$ cat src/rtl/lsu.sv
// Load/store unit between the core and the data port of the unified memory.
// Sub-word stores are read-modify-write because the memory only writes whole words.
module lsu (
  input  logic        clk,
  input  logic        rst,
  input  logic        req_valid,
  output logic        req_ready,
  input  logic        req_wen,
  input  logic [2:0]  req_funct3,
  input  logic [31:0] req_addr,
  input  logic [31:0] req_wdata,
  output logic        resp_valid,
  output logic [31:0] resp_rdata,
  output logic        resp_err,
  output logic [31:0] addr_d,
  input  logic [31:0] rdata,
  output logic        wen,
  output logic [31:0] wdata
);

  typedef enum logic [1:0] {IDLE = 2'd0, RD = 2'd1, RDATA = 2'd2, WR = 2'd3} state_t;

  state_t      state_reg, state_next;
  logic        store_reg;
  logic [2:0]  funct3_reg;
  logic [1:0]  lane_reg;
  logic [15:0] sdata_reg;
  logic        illegal;

  function automatic logic [31:0] extract_lane(input logic [2:0] f3, input logic [1:0] lane,
                                               input logic [31:0] w);
    logic [7:0]  b;
    logic [15:0] h;
    case (lane)
      2'd0:    b = w[7:0];
      2'd1:    b = w[15:8];
      2'd2:    b = w[23:16];
      default: b = w[31:24];
    endcase
    h = lane[1] ? w[31:16] : w[15:0];
    case (f3)
      3'd0:    return {{24{b[7]}}, b};
      3'd1:    return {{16{h[15]}}, h};
      3'd4:    return {24'd0, b};
      3'd5:    return {16'd0, h};
      default: return w;
    endcase
  endfunction

  // Only SB (funct3 0) and SH (funct3 1) ever reach the merge.
  function automatic logic [31:0] merge_lane(input logic [2:0] f3, input logic [1:0] lane,
                                             input logic [31:0] w, input logic [15:0] sd);
    logic [31:0] r;
    r = w;
    if (f3[0] == 1'b0) begin
      case (lane)
        2'd0:    r[7:0]   = sd[7:0];
        2'd1:    r[15:8]  = sd[7:0];
        2'd2:    r[23:16] = sd[7:0];
        default: r[31:24] = sd[7:0];
      endcase
    end else if (lane[1]) begin
      r[31:16] = sd;
    end else begin
      r[15:0] = sd;
    end
    return r;
  endfunction

  // Store widths above word and the unused load codes 3/6/7 are rejected outright.
  always_comb begin
    illegal = 1'b0;
    case (req_funct3)
      3'd0:    illegal = 1'b0;
      3'd1:    illegal = req_addr[0];
      3'd2:    illegal = (req_addr[1:0] != 2'b00);
      3'd4:    illegal = req_wen;
      3'd5:    illegal = req_wen | req_addr[0];
      default: illegal = 1'b1;
    endcase
  end

  always_ff @(posedge clk or posedge rst) begin
    if (rst) state_reg <= IDLE;
    else     state_reg <= state_next;
  end

  always_comb begin
    state_next = state_reg;
    case (state_reg)
      IDLE: begin
        if (req_valid && !illegal)
          state_next = (req_wen && req_funct3 == 3'd2) ? WR : RD;
      end
      RD:      state_next = RDATA;
      RDATA:   state_next = store_reg ? WR : IDLE;
      WR:      state_next = IDLE;
      default: state_next = IDLE;
    endcase
  end

  always_comb begin
    req_ready = (state_reg == IDLE);
  end

  always_ff @(posedge clk or posedge rst) begin
    if (rst) begin
      store_reg  <= 1'b0;
      funct3_reg <= 3'd0;
      lane_reg   <= 2'd0;
      sdata_reg  <= 16'd0;
      addr_d     <= 32'd0;
      wen        <= 1'b0;
      wdata      <= 32'd0;
      resp_valid <= 1'b0;
      resp_rdata <= 32'd0;
      resp_err   <= 1'b0;
    end else begin
      resp_valid <= 1'b0;
      case (state_reg)
        IDLE: begin
          if (req_valid) begin
            store_reg  <= req_wen;
            funct3_reg <= req_funct3;
            lane_reg   <= req_addr[1:0];
            sdata_reg  <= req_wdata[15:0];
            if (illegal) begin
              resp_valid <= 1'b1;
              resp_err   <= 1'b1;
              resp_rdata <= 32'd0;
            end else begin
              addr_d <= {req_addr[31:2], 2'b00};
              if (req_wen && req_funct3 == 3'd2) begin
                wen   <= 1'b1;
                wdata <= req_wdata;
              end
            end
          end
        end
        RDATA: begin
          if (store_reg) begin
            wen   <= 1'b1;
            wdata <= merge_lane(funct3_reg, lane_reg, rdata, sdata_reg);
          end else begin
            resp_valid <= 1'b1;
            resp_err   <= 1'b0;
            resp_rdata <= extract_lane(funct3_reg, lane_reg, rdata);
          end
        end
        WR: begin
          wen        <= 1'b0;
          resp_valid <= 1'b1;
          resp_err   <= 1'b0;
          resp_rdata <= 32'd0;
        end
        default: ;
      endcase
    end
  end

endmodule

$ cat config.mk
export PLATFORM = ihp-sg13g2
export DESIGN_NAME = lsu
export DESIGN_NICKNAME = d
export VERILOG_FILES = /design/src/rtl/lsu.sv
export SDC_FILE = /design/constraint.sdc
export NUM_CORES = 1
export LEC_CHECK = 0
export ABC_AREA = 1
export BUFFER_PORTS_ARGS = -buffer_cell sg13g2_buf_2
export CAP_MARGIN = 10
export CORE_ASPECT_RATIO = 1.25
export CORE_MARGIN = 20
export CORE_UTILIZATION = 58
export DETAILED_ROUTE_END_ITERATION = 12
export PLACE_DENSITY = 0.95
export SYNTH_ARGS = -nofsm -noshare
export SYNTH_HDL_FRONTEND = slang
export SYNTH_SLANG_ARGS = --single-unit
$ cat constraint.sdc
create_clock -name clk -period 5.55 [get_ports clk]
set_input_delay 1.11 -clock clk [delete_from_list [all_inputs] [get_ports clk]]
set_output_delay 1.11 -clock clk [all_outputs]
set_load 0.02 [all_outputs]
======== Yosys cells after proc, flatten, opt, wreduce, memory -nomap -nowiden ========
Index checks and enable logic that the tools add are counted.
cells by class
  equal/unequal tests ..................... 19
  multiplexer cells ....................... 37
  reduce and logical (&&, ||, !) cells .... 16
  bitwise logic cells ..................... 2
operators by type and width
  kind                                                  count
  2-to-1 mux 32 bit                                     8
  case mux 32 bit (4 select lines)                      1
  case mux 32 bit (3 select lines)                      1
  case mux 32 bit (2 select lines)                      1
  2-to-1 mux 16 bit                                     3
  2-to-1 mux 8 bit                                      4
  case mux 8 bit (3 select lines)                       1
  equality test 3 bit (second input constant)           4
  2-to-1 mux 1 bit                                      10
  AND reduction 5 bit                                   2
  case mux 1 bit (3 select lines)                       3
  != test 2 bit (second input constant)                 4
  case mux 2 bit (4 select lines)                       1
  equality test 2 bit (second input constant)           3
  equality test 3 x 1 -> 1 bit (second input constant)  2
  logical NOT 3 bit                                     2
  2-to-1 mux 2 bit                                      3
  != test 2 x 1 -> 1 bit (second input constant)        3
  case mux 1 bit (5 select lines)                       1
  equality test 2 x 1 -> 1 bit (second input constant)  2
  logical NOT 2 bit                                     2
  AND reduction 4 bit                                   1
  nonzero test 2 bit                                    2
  equality test 3 x 2 -> 1 bit (second input constant)  1
  8 further kinds                                       9
word-level totals
  word-level logic and storage cells ...... 85
  input port bits ......................... 103
  output and inout bits ................... 100
  bits in registers ....................... 121

======== Logic depth before layout (Yosys ltp) ========
Gate-level depths: netlist of run 1.
  depth after elaboration ................. 6
  gate-level depth with buffers ........... 11

======== Worst setup path after synthesis of run 1 ========
Ideal clock, no wire load.
  path kind ............................... input to register
  from .................................... in req_funct3[1]
  to ...................................... reg wdata[10]
  arrival time ............................ 1.767 ns
  setup slack ............................. 3.664 ns
  stages on the path ...................... 10
  buffers on the path ..................... 2
  path through ............................ inv_1 > a21oi_1 > nor2b_2 > nand3b_1 > nand2_1 > nand2b_1 > buf_4 > buf_8 > nand2_1 > nand2_1
on the way
  longest elaborated chain between the ends .. 4
  elaborated cells on any way between the ends .. 10
  classes of those cells .................. eq/ne (6); mux (1); reduce/logical (3)
ends and longest elaborated chain
  item                                                                         RTL line  source
  start: declaration                                                           9         input logic [2:0] req_funct3,
  equality test 3 bit, or another cell as far along                            73        case (req_funct3)
  case mux 1 bit (5 select lines) / logical AND 1 bit (equally long branches)  73, 133
  != test 2 bit (no line) / != test 2 x 1 -> 1 bit (equally long branches)     -
  AND reduction 5 bit (no line) (*)                                            -
  end signal: assignment                                                       135       wdata <= req_wdata;
  end signal: assignment                                                       143       wdata <= merge_lane(funct3_reg, lane_reg, rdata, sdata_reg);
  end: declaration                                                             18        output logic [31:0] wdata
Every way passes the cells marked *; elsewhere a longest branch is shown, timed or not.
A chain may end at the register's enable or synchronous reset.

======== Worst setup path in the final report of run 1 ========
  from .................................... in req_funct3[1]
  to ...................................... reg wdata[26]
The elaborated chain is that of the path after synthesis.

==> results of run 1 <==
kinds of logic (layout without fill, tap and decap cells):
kind of cell | Yosys count | after routing | share of synthesized area, %
buffers and inverters | 141 | 430 | 10.29
other | 1 | 2 | 0.05904
xor gates and xnor gates | 1 | 1 | 0.1181
and+or+nand+nor | 345 | 345 | 22.98
AOI/OAI and AO/OA | 183 | 183 | 13.90
muxes | 30 | 30 | 4.428
DFF | 121 | 121 | 48.22
metal layers:
metal	up-vias	track usage (%)	routed length, um
Metal4	2	0.5336	1880
Metal2	3028	30.86	15770
Metal5	-	0	9
Metal1	3315	-	-
Metal3	311	17.20	12670
final timing paths:
path,start,end,slack [ns],cells after the start
setup reg to reg,lane_reg[1],resp_rdata[17],3.83,13
setup / recovery,req_funct3[1],wdata[26],3.34,12
hold reg to reg,wdata[21],wdata[21],0.29,2
min in group asynchronous,rst,addr_d[13],0.99,2
max in group asynchronous,rst,wdata[9],3.54,7
hold / removal,wdata[21],wdata[21],0.29,2
power by group:
group          internal, uW  switching (uW)
combinational           554             980
sequential             1760             162
clock                   856             335
total                  3170            1480
per-stage QoR:
stage / total power, uW / setup slack, ns / instance area (um^2) / hold slack [ns]
final: 4647 / 3.337 / 15530 / 0.2924
after global routing: 4873 / 3.231 / 15530 / 0.2990
after CTS: 4645 / 3.337 / 15530 / 0.2935
after detailed placement: 3436 / 2.973 / 13990 / 0.2846
after global placement: 3388 / 3.081 / 13990 / 0.2785
after floorplan: 2996 / 2.160 / 12300 / 0.2679
worst min-delay path, stage by stage, from the launching register on:
cell and delay, ns:
dfrbpq_1 0.17, nand2_1 0.04, nand2_1 0.04
cells in the mapped netlist:
| cell | n |
|---|---|
| nand2_1 | 219 |
| dfrbpq_1 | 121 |
| o21ai_1 | 91 |
| inv_1 | 80 |
| a21oi_1 | 71 |
| nand2_2 | 59 |
| nand3_1 | 33 |
| mux2_1 | 30 |
| nor2_1 | 20 |
| a22oi_1 | 18 |
| buf_1 | 16 |
| buf_8 | 15 |
| buf_2 | 11 |
| buf_4 | 9 |
| inv_2 | 6 |
| nand2b_1 | 4 |
| a21oi_2 | 3 |
| nor2_2 | 3 |
| inv_4 | 2 |
| nor2b_2 | 2 |
| and3_1 | 1 |
| buf_16 | 1 |
| inv_8 | 1 |
| nand3b_1 | 1 |
| nand4_1 | 1 |
| nor2b_1 | 1 |
| nor3_1 | 1 |
| tielo | 1 |
| xor2_1 | 1 |
layout make-up:
type | instances | area share [%]
flip-flops and latches | 121 | 38.17
multi-input cells | 559 | 32.80
repair buffers | 285 | 15.66
clock buffers | 49 | 9.687
inverters | 89 | 3.342
clock inverters | 7 | 0.2454
tie cells | 2 | 0.09348
cells in the final DEF, fill, tap and decap left out:
master    count
nand2_1     219
buf_2       200
dfrbpq_1    121
o21ai_1      91
inv_1        87
buf_1        85
a21oi_1      71
nand2_2      59
nand3_1      33
buf_8        33
mux2_1       30
nor2_1       20
a22oi_1      18
buf_16       16
inv_2         6
nand2b_1      4
nor2_2        3
a21oi_2       3
nor2b_2       2
inv_4         2
tielo         2
inv_8         1
nor3_1        1
xor2_1        1
nand4_1       1
nand3b_1      1
nor2b_1       1
and3_1        1
==> key figures, run 1 <==
Timing
  • RSZ-0062 raised after global routing: no
  • Fin. max-slew vios: 0
  • Final period utilization: 39.88%
  • Max-fanout violation count: 1
  • Setup_tns: 0 ns
  • FMAX: 451.8 MHz
  • Fin. Hold Viols: 0
  • Clock Skew: 0.01471 ns
  • Worst-Margin Slew: 0.5662 ns
  • # setup viols final: 0
  • Slew headroom: 77.42%
  • Fin crit period: 2.213 ns

Logic synthesis
  • Post-Syn Instances: 822
  • FF+latch count, synth: 121
  • Mapped Area: 12290 um^2
  • Largest cells by area after synthesis: dfrbpq_1, nand2_1, o21ai_1, a21oi_1, nand2_2
  • Yosys warnings: 1
  • Synth area leader: dfrbpq_1
  • Syn_area_per_cell: 14.95 um^2
  • Post-synthesis sequential area ratio: 48.22%
  • Share of the synthesized area in the top cell type: 48.22%
  • Yosys cell types: 29

Outcome
  • Violated checks: max-fanout violations
  • Status: finished with violations

Critical path
  • CP cell instances: buf_2 -> inv_1 -> a21oi_1 -> nor2b_2 -> nand3b_1 -> nand2_1 -> nand2b_1 -> buf_1 -> buf_1 -> buf_1 -> nand2_1 -> nand2_1
  • CP startpoint kind: primary input
  • Critical path capture point type: flip-flop
  • CP max-delay cell: nand2b_1
  • Crit-path leading delay family: simple AND/OR/NAND/NOR gates
  • Crit path DAT: 2.46 ns
  • CP bufs+invs: 5
  • Kind of critical path: in2reg
  • CP max FO: 8
  • CP max stage delay: 0.23 ns
  • Data required, critical path: 5.80 ns

Layout
  • P&R area growth vs syn: 26.32%
  • Fraction of layout cells with a size suffix above 1: 29.23%
  • Non-Filler Instances: 1112
  • Diode count: 0
  • Final Util: 75.47%
  • Layout Nets: 1210
  • Regs by FF count: resp_rdata: 32 flops, wdata: 32 flops, addr_d: 30 flops
  • Register cell area after layout: 5928 um^2
  • Fillers: 866
  • Area of the multi-input gates: 5093 um^2

GRT
  • Total track usage: 11.76%
  • Number of antenna violations at the first check in global routing: 0
  • GR Overflow Total: 0
  • Maximum number of pins on one net before global-route repair: 17
  • First-pass GRT wire length: 45.29 mm
  • Vias in the first global route: 6399

Clocking
  • Clock Latency Late Sink: 0.37 ns
  • # resized after CTS: 0
  • Post-CTS Setup Inserts: 0
  • CTS clock-pin slew for the worst setup and hold paths: 0.02 ns
  • # H-tree levels: 5
  • TritonCTS Sinks: 121
  • TritonCTS clock tree: built
  • Total CTS buffers: 49
  • Root buffer cell: buf_8
  • Post-CTS Hold Buffers: 0
  • CTS max path bufs: 3

Floorplan
  • Core area: 20580 um^2
  • Row count: 42
  • Tapcells: 0
  • Initial Utilization: 59.74%
  • I/O pin count: 203
  • Chip width: 170.2 um
  • Die ar.: 34510 um^2
  • Die height: 202.8 um

Pwr
  • Pleak: 0.4506 uW
  • Max IR drop VDD: 6642 uV
  • Power Density: 299.3 nW/um^2

Detailed routing
  • Per-cell routed wire length: 27.28 um
  • DRC: 0
  • DR vias: 6656
  • Initial DRC Count: 514
  • Pre-antenna DRT Iters: 5
  • Via/cell ratio: 5.986
  • ANT nets after route: 0
  • Drt total wl: 30.33 mm

Placed design
  • DP Wirelength: 24.53 mm
  • I/O Buffers: 200
  • Post-Place Cells: 1056
  • Gpl congestion: 0.6041

Min path
  • Min-Delay Path Class: reg2reg

Flow run
  • Max-cap violations: 0
Note: power is estimated with default switching activity, not from simulation.
==> run 2: changes to the inputs <==
--- a/config.mk
+++ b/config.mk
@@ -10,9 +10,9 @@
 export CAP_MARGIN = 10
 export CORE_ASPECT_RATIO = 1.25
 export CORE_MARGIN = 20
-export CORE_UTILIZATION = 58
+export CORE_UTILIZATION = 54
 export DETAILED_ROUTE_END_ITERATION = 12
-export PLACE_DENSITY = 0.95
+export PLACE_DENSITY = 0.91
 export SYNTH_ARGS = -nofsm -noshare
 export SYNTH_HDL_FRONTEND = slang
 export SYNTH_SLANG_ARGS = --single-unit
==> constraint.sdc (replaced) <==
create_clock -name clk -period 2.16 [get_ports clk]
set_input_delay 0.432 -clock clk [delete_from_list [all_inputs] [get_ports clk]]
set_output_delay 0.432 -clock clk [all_outputs]
set_load 0.02 [all_outputs]
==> run 2 against run 1 <==
Clock power rose to 2.6 times the previous value. Clock skew barely moved. The run still ends with max-fanout violations unresolved. Combinational power increased to 2.6 times the previous value. Register-to-register slack got worse by 3.2 ns. Setup slack worse by 2.7 ns. Flip-flop and latch count is the same. Critical path type is now reg2reg. Final cell count rose by 0.27%. Die area rose by 5.8%. Design area up 0.26%. Hold slack lost 0.045 ns.
==> key figures, run 2 (synthesis results as in run 1) <==
Timing
  • Worst-Margin Slew: 0.5717 ns (+0.005570 ns)
  • RSZ-0062 raised after global routing: no
  • Fin. Hold Viols: 0 (unchanged)
  • Final period utilization: 71.13%
  • WHS: 0.2475 ns (-0.04490 ns)
  • Setup_tns: 0 ns (unchanged)
  • Final WS setup: 0.6236 ns (-2.713 ns)
  • Fin. max-slew vios: 0 (unchanged)
  • # setup viols final: 0 (unchanged)
  • Max-fanout violation count: 1 (unchanged)
  • Slew headroom: 77.20% (-0.22 points)
  • Clock Skew: 0.01431 ns (-0.0004032 ns)
  • Fin crit period: 1.536 ns
  • FMAX: 650.9 MHz

Clocking
  • # resized after CTS: 0 (unchanged)
  • CTS max path bufs: 3 (unchanged)
  • Post-CTS Setup Inserts: 0 (unchanged)
  • Total CTS buffers: 49 (unchanged)
  • # H-tree levels: 5 (unchanged)
  • Post-CTS Hold Buffers: 0 (unchanged)
  • Clock Latency Late Sink: 0.37 ns (about the same)
  • TritonCTS clock tree: built
  • Root buffer cell: buf_8
  • CTS clock-pin slew for the worst setup and hold paths: 0.03 ns (about the same)
  • TritonCTS Sinks: 121 (unchanged)

Detailed routing
  • Initial DRC Count: 467 (-9.1%)
  • Drt total wl: 29.81 mm (-1.7%)
  • Via/cell ratio: 5.823 (-2.7%)
  • Per-cell routed wire length: 26.73 um (-2.0%)
  • DRC: 0 (unchanged)
  • ANT nets after route: 0 (unchanged)
  • Pre-antenna DRT Iters: 4 (-1)
  • DR vias: 6493 (-2.4%)

GRT
  • Maximum number of pins on one net before global-route repair: 17 (unchanged)
  • Number of antenna violations at the first check in global routing: 0 (unchanged)
  • Vias in the first global route: 6375 (-0.38%)
  • GR Overflow Total: 0 (unchanged)
  • First-pass GRT wire length: 44.45 mm (-1.9%)
  • Total track usage: 10.88% (-0.88 points)

Floorplan
  • Initial Utilization: 56.27% (-3.5 points)
  • Core area: 21850 um^2 (+6.2%)
  • Row count: 43 (+2.4%)
  • Tapcells: 0 (unchanged)
  • Chip width: 175.0 um (+2.8%)
  • Die ar.: 36510 um^2 (+5.8%)
  • Die height: 208.7 um (+2.9%)
  • I/O pin count: 203 (unchanged)

Critical path
  • Data required, critical path: 2.39 ns (-3.41 ns)
  • Most used cell, CP: buf_1
  • CP max FO: 8 (unchanged)
  • CP max stage delay: 0.23 ns (about the same)
  • Worst reg-to-reg setup slack: 0.62 ns (-3.21 ns)
  • CP max-delay cell: dfrbpq_1
  • CP startpoint kind: flip-flop
  • Critical path capture point type: flip-flop
  • Crit path DAT: 1.76 ns (-0.70 ns)
  • CP cell instances: buf_1 -> buf_1 -> buf_1 -> buf_1 -> nand2_1 -> o21ai_1 -> nand2_1 -> nand3_1 -> nand3_1 -> o21ai_1
  • Kind of critical path: reg2reg

Layout
  • Diode count: 0 (unchanged)
  • P&R area growth vs syn: 26.64%
  • Area of the multi-input gates: 5093 um^2 (unchanged)
  • Fraction of layout cells with a size suffix above 1: 29.78% (+0.55 points)
  • Most frequent cells in the layout: nand2_1, buf_2, dfrbpq_1
  • Fillers: 978 (+13%)
  • Layout Nets: 1213 (+0.25%)
  • Commonest non-fill, non-tap cell in the layout: nand2_1
  • Final Util: 71.26% (-4.2 points)
  • Regs by FF count: resp_rdata: 32 flops, wdata: 32 flops, addr_d: 30 flops
  • Register cell area after layout: 5928 um^2 (unchanged)

Pwr
  • Pleak: 0.5236 uW (+16%)
  • Sw power: 3781 uW (+160%)
  • Sequential Power Share: 41.1% (-0.3 points)
  • Cell Int Power: 8160 uW (+160%)
  • Sw Share: 31.66% (-0.12 points)
  • Max IR drop VDD: 23000 uV (+250%)
  • Clock share of power: 25.7% (about the same)
  • Power Density: 767.1 nW/um^2 (+160%)
  • Total power: 11940 uW (+160%)
  • Comb pwr share: 33.2% (+0.2 points)

Min path
  • Min-Delay Path Class: in2reg

Placed design
  • I/O Buffers: 200 (unchanged)
  • Gpl congestion: 0.6061 (+0.33%)
  • Pre-CTS setup slack: 0.4987 ns (-2.474 ns)
  • DP Wirelength: 23.89 mm (-2.6%)

Outcome
  • Status: finished with violations
  • Violated checks: max-fanout violations

Flow run
  • Max-cap violations: 0 (unchanged)
run 2: cell types whose count changed in the layout (fill, tap and decap cells not counted), sizes merged:
cell  change
buf       +3
run 2: layout make-up:
cell class	count	share of cell area [%]
clock buffers	49	9.662
clock inverters	7	0.2448
inverters	89	3.345
multi-input cells	559	32.72
flip-flops and latches	121	38.08
tie cells	2	0.09324
repair buffers	288	15.86
run 2: through the flow:
step	std cells	cell area, um^2
after floorplan	823	12300
after global placement	1059	14030
after detailed placement	1059	14030
after CTS	1115	15570
after global routing	1115	15570
final	1115	15570
run 2: power by group through the flow:
stage	Combinational, uW	Clock, uW	Sequential, uW
final	3960	3070	4910
after global routing	4360	3210	4990
after CTS	3960	3090	4910
after detailed placement	3910	0	4920
after global placement	3840	0	4900
after floorplan	2360	0	5330
run 2: worst max-delay path, delay by kind of cell, from the launching register on:
kind | cells | cell delay (ns)
buffers and inverters | 4 | 0.71
AND/OR/NAND/NOR | 4 | 0.32
flip-flops | 1 | 0.23
AO/OA/AOI/OAI | 2 | 0.14
run 2: path summary, 6_finish.rpt:
kind | from | end | cells past startpoint
max in group asynchronous | rst | wdata[3] | 4
worst min-delay path | req_wdata[14] | sdata_reg[14] | 3
worst max-delay path | lane_reg[1] | resp_rdata[5] | 10
min in group asynchronous | rst | wdata[16] | 3
worst max register to register | lane_reg[1] | resp_rdata[5] | 10
worst min register to register | resp_rdata[27] | resp_rdata[27] | 2
run 2: routing by layer:
layer	track usage (%)	vias to the layer above	wire, um
Metal4	0.5314	4	1890
Metal2	27.63	2882	14850
Metal1	-	3317	-
Metal3	16.82	290	13050
Metal5	0	-	17
==> run 3: changes to the inputs <==
==> config.mk (replaced) <==
export PLATFORM = ihp-sg13g2
export DESIGN_NAME = lsu
export DESIGN_NICKNAME = d
export VERILOG_FILES = /design/src/rtl/lsu.sv
export SDC_FILE = /design/constraint.sdc
export NUM_CORES = 1
export LEC_CHECK = 0
export ABC_AREA = 0
export BUFFER_PORTS_ARGS = -buffer_cell sg13g2_buf_2
export CAP_MARGIN = 10
export CORE_ASPECT_RATIO = 1.25
export CORE_MARGIN = 20
export CORE_UTILIZATION = 48
export DETAILED_ROUTE_END_ITERATION = 12
export PLACE_DENSITY = 0.87
export SYNTH_ARGS = -nofsm -noshare
export SYNTH_HDL_FRONTEND = slang
export SYNTH_SLANG_ARGS = --single-unit
==> constraint.sdc (replaced) <==
create_clock -name clk -period 1.3 [get_ports clk]
set_input_delay 0.26 -clock clk [delete_from_list [all_inputs] [get_ports clk]]
set_output_delay 0.26 -clock clk [all_outputs]
set_load 0.02 [all_outputs]
==> run 3 against run 2 <==
The flow still finishes with violations (max-fanout violations). Clock power is 65% higher. Count of clock-buffer cells in the layout stayed put. Hold slack got worse by 0.17 ns. Core utilization fell by 5.2 points. Via count is 1.9% lower. Sequential share of layout area shrank 0.41 points. Clock skew rose by 0.016 ns.
==> key figures, run 3 <==
Outcome
  • Status: finished with violations
  • Violated checks: max-fanout violations

Floorplan
  • Chip width: 180.4 um (+3.1%)
  • Die ar.: 38890 um^2 (+6.5%)
  • Initial Utilization: 49.63% (-6.6 points)
  • Tapcells: 0 (unchanged)
  • Die height: 215.5 um (+3.3%)
  • Row count: 45 (+4.7%)
  • I/O pin count: 203 (unchanged)
  • Core area: 23840 um^2 (+9.1%)

Logic synthesis
  • Mux share of post-synthesis cell area: 11.81% (+7.4 points)
  • Post-synthesis simple-gate area fraction: 19.43% (-3.6 points)
  • Post-synthesis compound-gate area fraction: 12.17% (-1.7 points)
  • Mapped Area: 11830 um^2 (-3.7%)
  • Post-Syn Instances: 670 (-18%)
  • Synth Flop Type: dfrbpq_1
  • Yosys cell types: 32 (+10%)
  • Largest family of logic cells by synthesized area: simple AND/OR/NAND/NOR gates
  • Xor/xnor cell area share of the yosys netlist: 0% (-0.12 points)
  • Top post-synthesis cells by count: dfrbpq_1, nand3_1, mux2_1, o21ai_1, and2_1
  • Yosys warnings: 1 (unchanged)
  • Synth area leader: dfrbpq_1
  • FF+latch count, synth: 121 (unchanged)
  • Syn_area_per_cell: 17.66 um^2 (+18%)
  • Post-synthesis sequential area ratio: 50.10% (+1.9 points)
  • Share of the synthesized area in the top cell type: 50.10% (+1.9 points)
  • Count leader, synth: dfrbpq_1
  • Largest cells by area after synthesis: dfrbpq_1, mux2_1, nand3_1, o21ai_1, a221oi_1

Critical path
  • CP startpoint kind: flip-flop
  • Critical path capture point type: flip-flop
  • CP max-delay cell: nand2_1
  • CP max FO: 8 (unchanged)
  • Kind of critical path: reg2reg
  • CP max stage delay: 0.36 ns (+0.13 ns)
  • Data required, critical path: 1.55 ns (-0.84 ns)
  • Crit path DAT: 1.54 ns (-0.22 ns)
  • FF-to-FF path depth: 4 (-6)
  • CP cell instances: nand2_1 -> mux2_1 -> a221oi_1 -> o21ai_1

Pwr
  • Sw power: 6090 uW (+61%)
  • Sw Share: 30.10% (-1.6 points)
  • Max IR drop VDD: 20160 uV (-12%)
  • Power Density: 1285 nW/um^2 (+68%)
  • Pleak: 0.6466 uW (+23%)
  • Sequential Power Share: 40.6% (-0.5 points)
  • Cell Int Power: 14140 uW (+73%)
  • Clock share of power: 25.1% (-0.6 points)
  • Comb pwr share: 34.3% (+1.1 points)

GRT
  • Vias in the first global route: 6359 (-0.25%)
  • GR Overflow Total: 0 (unchanged)
  • First-pass GRT wire length: 47.69 mm (+7.3%)
  • Maximum number of pins on one net before global-route repair: 17 (unchanged)
  • Number of antenna violations at the first check in global routing: 0 (unchanged)
  • Total track usage: 11.20% (+0.32 points)

Layout
  • Non-Filler Instances: 984 (-12%)
  • Fillers: 1111 (+14%)
  • Fraction of layout cells with a size suffix above 1: 30.79% (+1.0 points)
  • Final instance area: 15740 um^2 (+1.1%)
  • Commonest non-fill, non-tap cell in the layout: buf_2
  • Layout Nets: 1082 (-11%)
  • Most frequent cells in the layout: buf_2, dfrbpq_1, nand3_1
  • P&R area growth vs syn: 33.06%
  • Diode count: 0 (unchanged)
  • Regs by FF count: resp_rdata: 32 flops, wdata: 32 flops, addr_d: 30 flops

Placed design
  • Gpl congestion: 0.6190 (+2.1%)
  • I/O Buffers: 200 (unchanged)
  • Post-Place Cells: 927 (-12%)
  • DP Wirelength: 26.11 mm (+9.3%)
  • Placed Area: 14180 um^2 (+1.1%)
  • Pre-CTS setup slack: -0.02196 ns (-0.5207 ns)

Timing
  • RSZ-0062 raised after global routing: yes
  • Final period utilization: 98.76% (+28 points)
  • Fin. max-slew vios: 0 (unchanged)
  • FMAX: 778.9 MHz (+20%)
  • Fin. Hold Viols: 0 (unchanged)
  • Setup_tns: 0 ns (unchanged)
  • Slew headroom: 85.63% (+8.4 points)
  • Fin crit period: 1.284 ns (-0.2526 ns)
  • # setup viols final: 0 (unchanged)
  • Worst-Margin Slew: 0.3603 ns (-0.2114 ns)
  • Clock Skew: 0.03066 ns (+0.01635 ns)
  • Max-fanout violation count: 1 (unchanged)
  • WHS: 0.07593 ns (-0.1716 ns)
  • Final WS setup: 0.01618 ns (-0.6074 ns)

Clocking
  • Root buffer cell: buf_8
  • TritonCTS clock tree: built
  • Post-CTS Hold Buffers: 0 (unchanged)
  • Clock Latency Late Sink: 0.38 ns (about the same)
  • Total CTS buffers: 49 (unchanged)
  • # H-tree levels: 5 (unchanged)
  • TritonCTS Sinks: 121 (unchanged)
  • CTS max path bufs: 3 (unchanged)
  • CTS clock-pin slew for the worst setup and hold paths: 0.02 ns (about the same)

Detailed routing
  • Drt total wl: 32.55 mm (+9.2%)
  • Pre-antenna DRT Iters: 5 (+1)
  • DR vias: 6370 (-1.9%)
  • ANT nets after route: 0 (unchanged)
  • Via/cell ratio: 6.474 (+11%)
  • Per-cell routed wire length: 33.08 um (+24%)
  • Initial DRC Count: 527 (+13%)
  • DRC: 0 (unchanged)

Min path
  • Min-Delay Path Class: in2reg
  • Worst hold path cell count: 2 (-1)

Flow run
  • Max-cap violations: 0 (unchanged)
==> run 3: changes by cell type in the layout (fill, tap and decap cells not counted), moves of 33 or more <==
| cell | delta |
|---|---|
| nand3_1 | +52 |
| mux2_1 | +47 |
| nand2_1 | -184 |
| nand2_2 | -57 |
| a221oi_1 | +33 |
| and2_1 | +41 |
| a21oi_1 | -48 |
| inv_1 | -62 |
==> run 3: power by group through the flow <==
stage	combinational (uW)	sequential (uW)	clock (uW)
after global routing	7510	8340	5330
final	6950	8210	5080
after floorplan	3740	8700	0
after CTS	6890	8200	5100
after global placement	6650	8170	0
after detailed placement	6810	8220	0
==> run 3: cell type report <==
cell class | instances | area, um^2 | area share (%)
sequential | 121 | 5929 | 37.66
multi-input combinational | 461 | 5144 | 32.67
timing repair buffer | 325 | 3003 | 19.07
clock buffer | 49 | 1504 | 9.554
inverter | 19 | 110.7 | 0.7030
clock inverter | 7 | 38.10 | 0.2420
tie | 2 | 14.52 | 0.09220
==> run 3: kinds of logic (layout without fill, tap and decap cells) <==
logic type | after synthesis | count (layout)
AO/OA/AOI/OAI | 134 | 134
multiplexers | 77 | 77
buffers and inverters | 87 | 400
flip-flops | 121 | 121
other | 1 | 2
AND/OR/NAND/NOR | 250 | 250
==> run 3: path summary, 6_finish.rpt <==
path | startpoint | endpoint | slack, ns
hold reg to reg | resp_rdata[18] | resp_rdata[18] | 0.29
max in group asynchronous | rst | addr_d[6] | 0.50
min in group asynchronous | rst | sdata_reg[7] | 0.11
hold / removal | req_addr[18] | addr_d[18] | 0.08
setup reg to reg | lane_reg[1] | wdata[25] | 0.02
setup / recovery | lane_reg[1] | wdata[25] | 0.02
==> run 3: per-layer routing <==
| metal | track usage (%) | routed length [um] |
|---|---|---|
| Metal4 | 0.6532 | 2277 |
| Metal5 | 0 | 14 |
| Metal3 | 17.10 | 14470 |
| Metal2 | 28.65 | 15790 |
==> run 3: critical path, delay by kind of cell (launching register included) <==
kind / cells / cell delay (ns)
compound gates: 2 / 0.32
flops: 1 / 0.28
mux: 1 / 0.23
simple gates: 1 / 0.36
==> run 3: what timing repair did <==
action	CTS	global route
setup endpoints to repair	0	30
setup buffers	0	1
gates resized for setup	0	6
==> run 3: per-stage QoR <==
step / power [uW] / util, %
after floorplan: 12430 / -
after global placement: 14820 / 59.44
after detailed placement: 15030 / 59.47
after CTS: 20180 / 65.94
after global routing: 21170 / 66.04
final: 20230 / 66.04
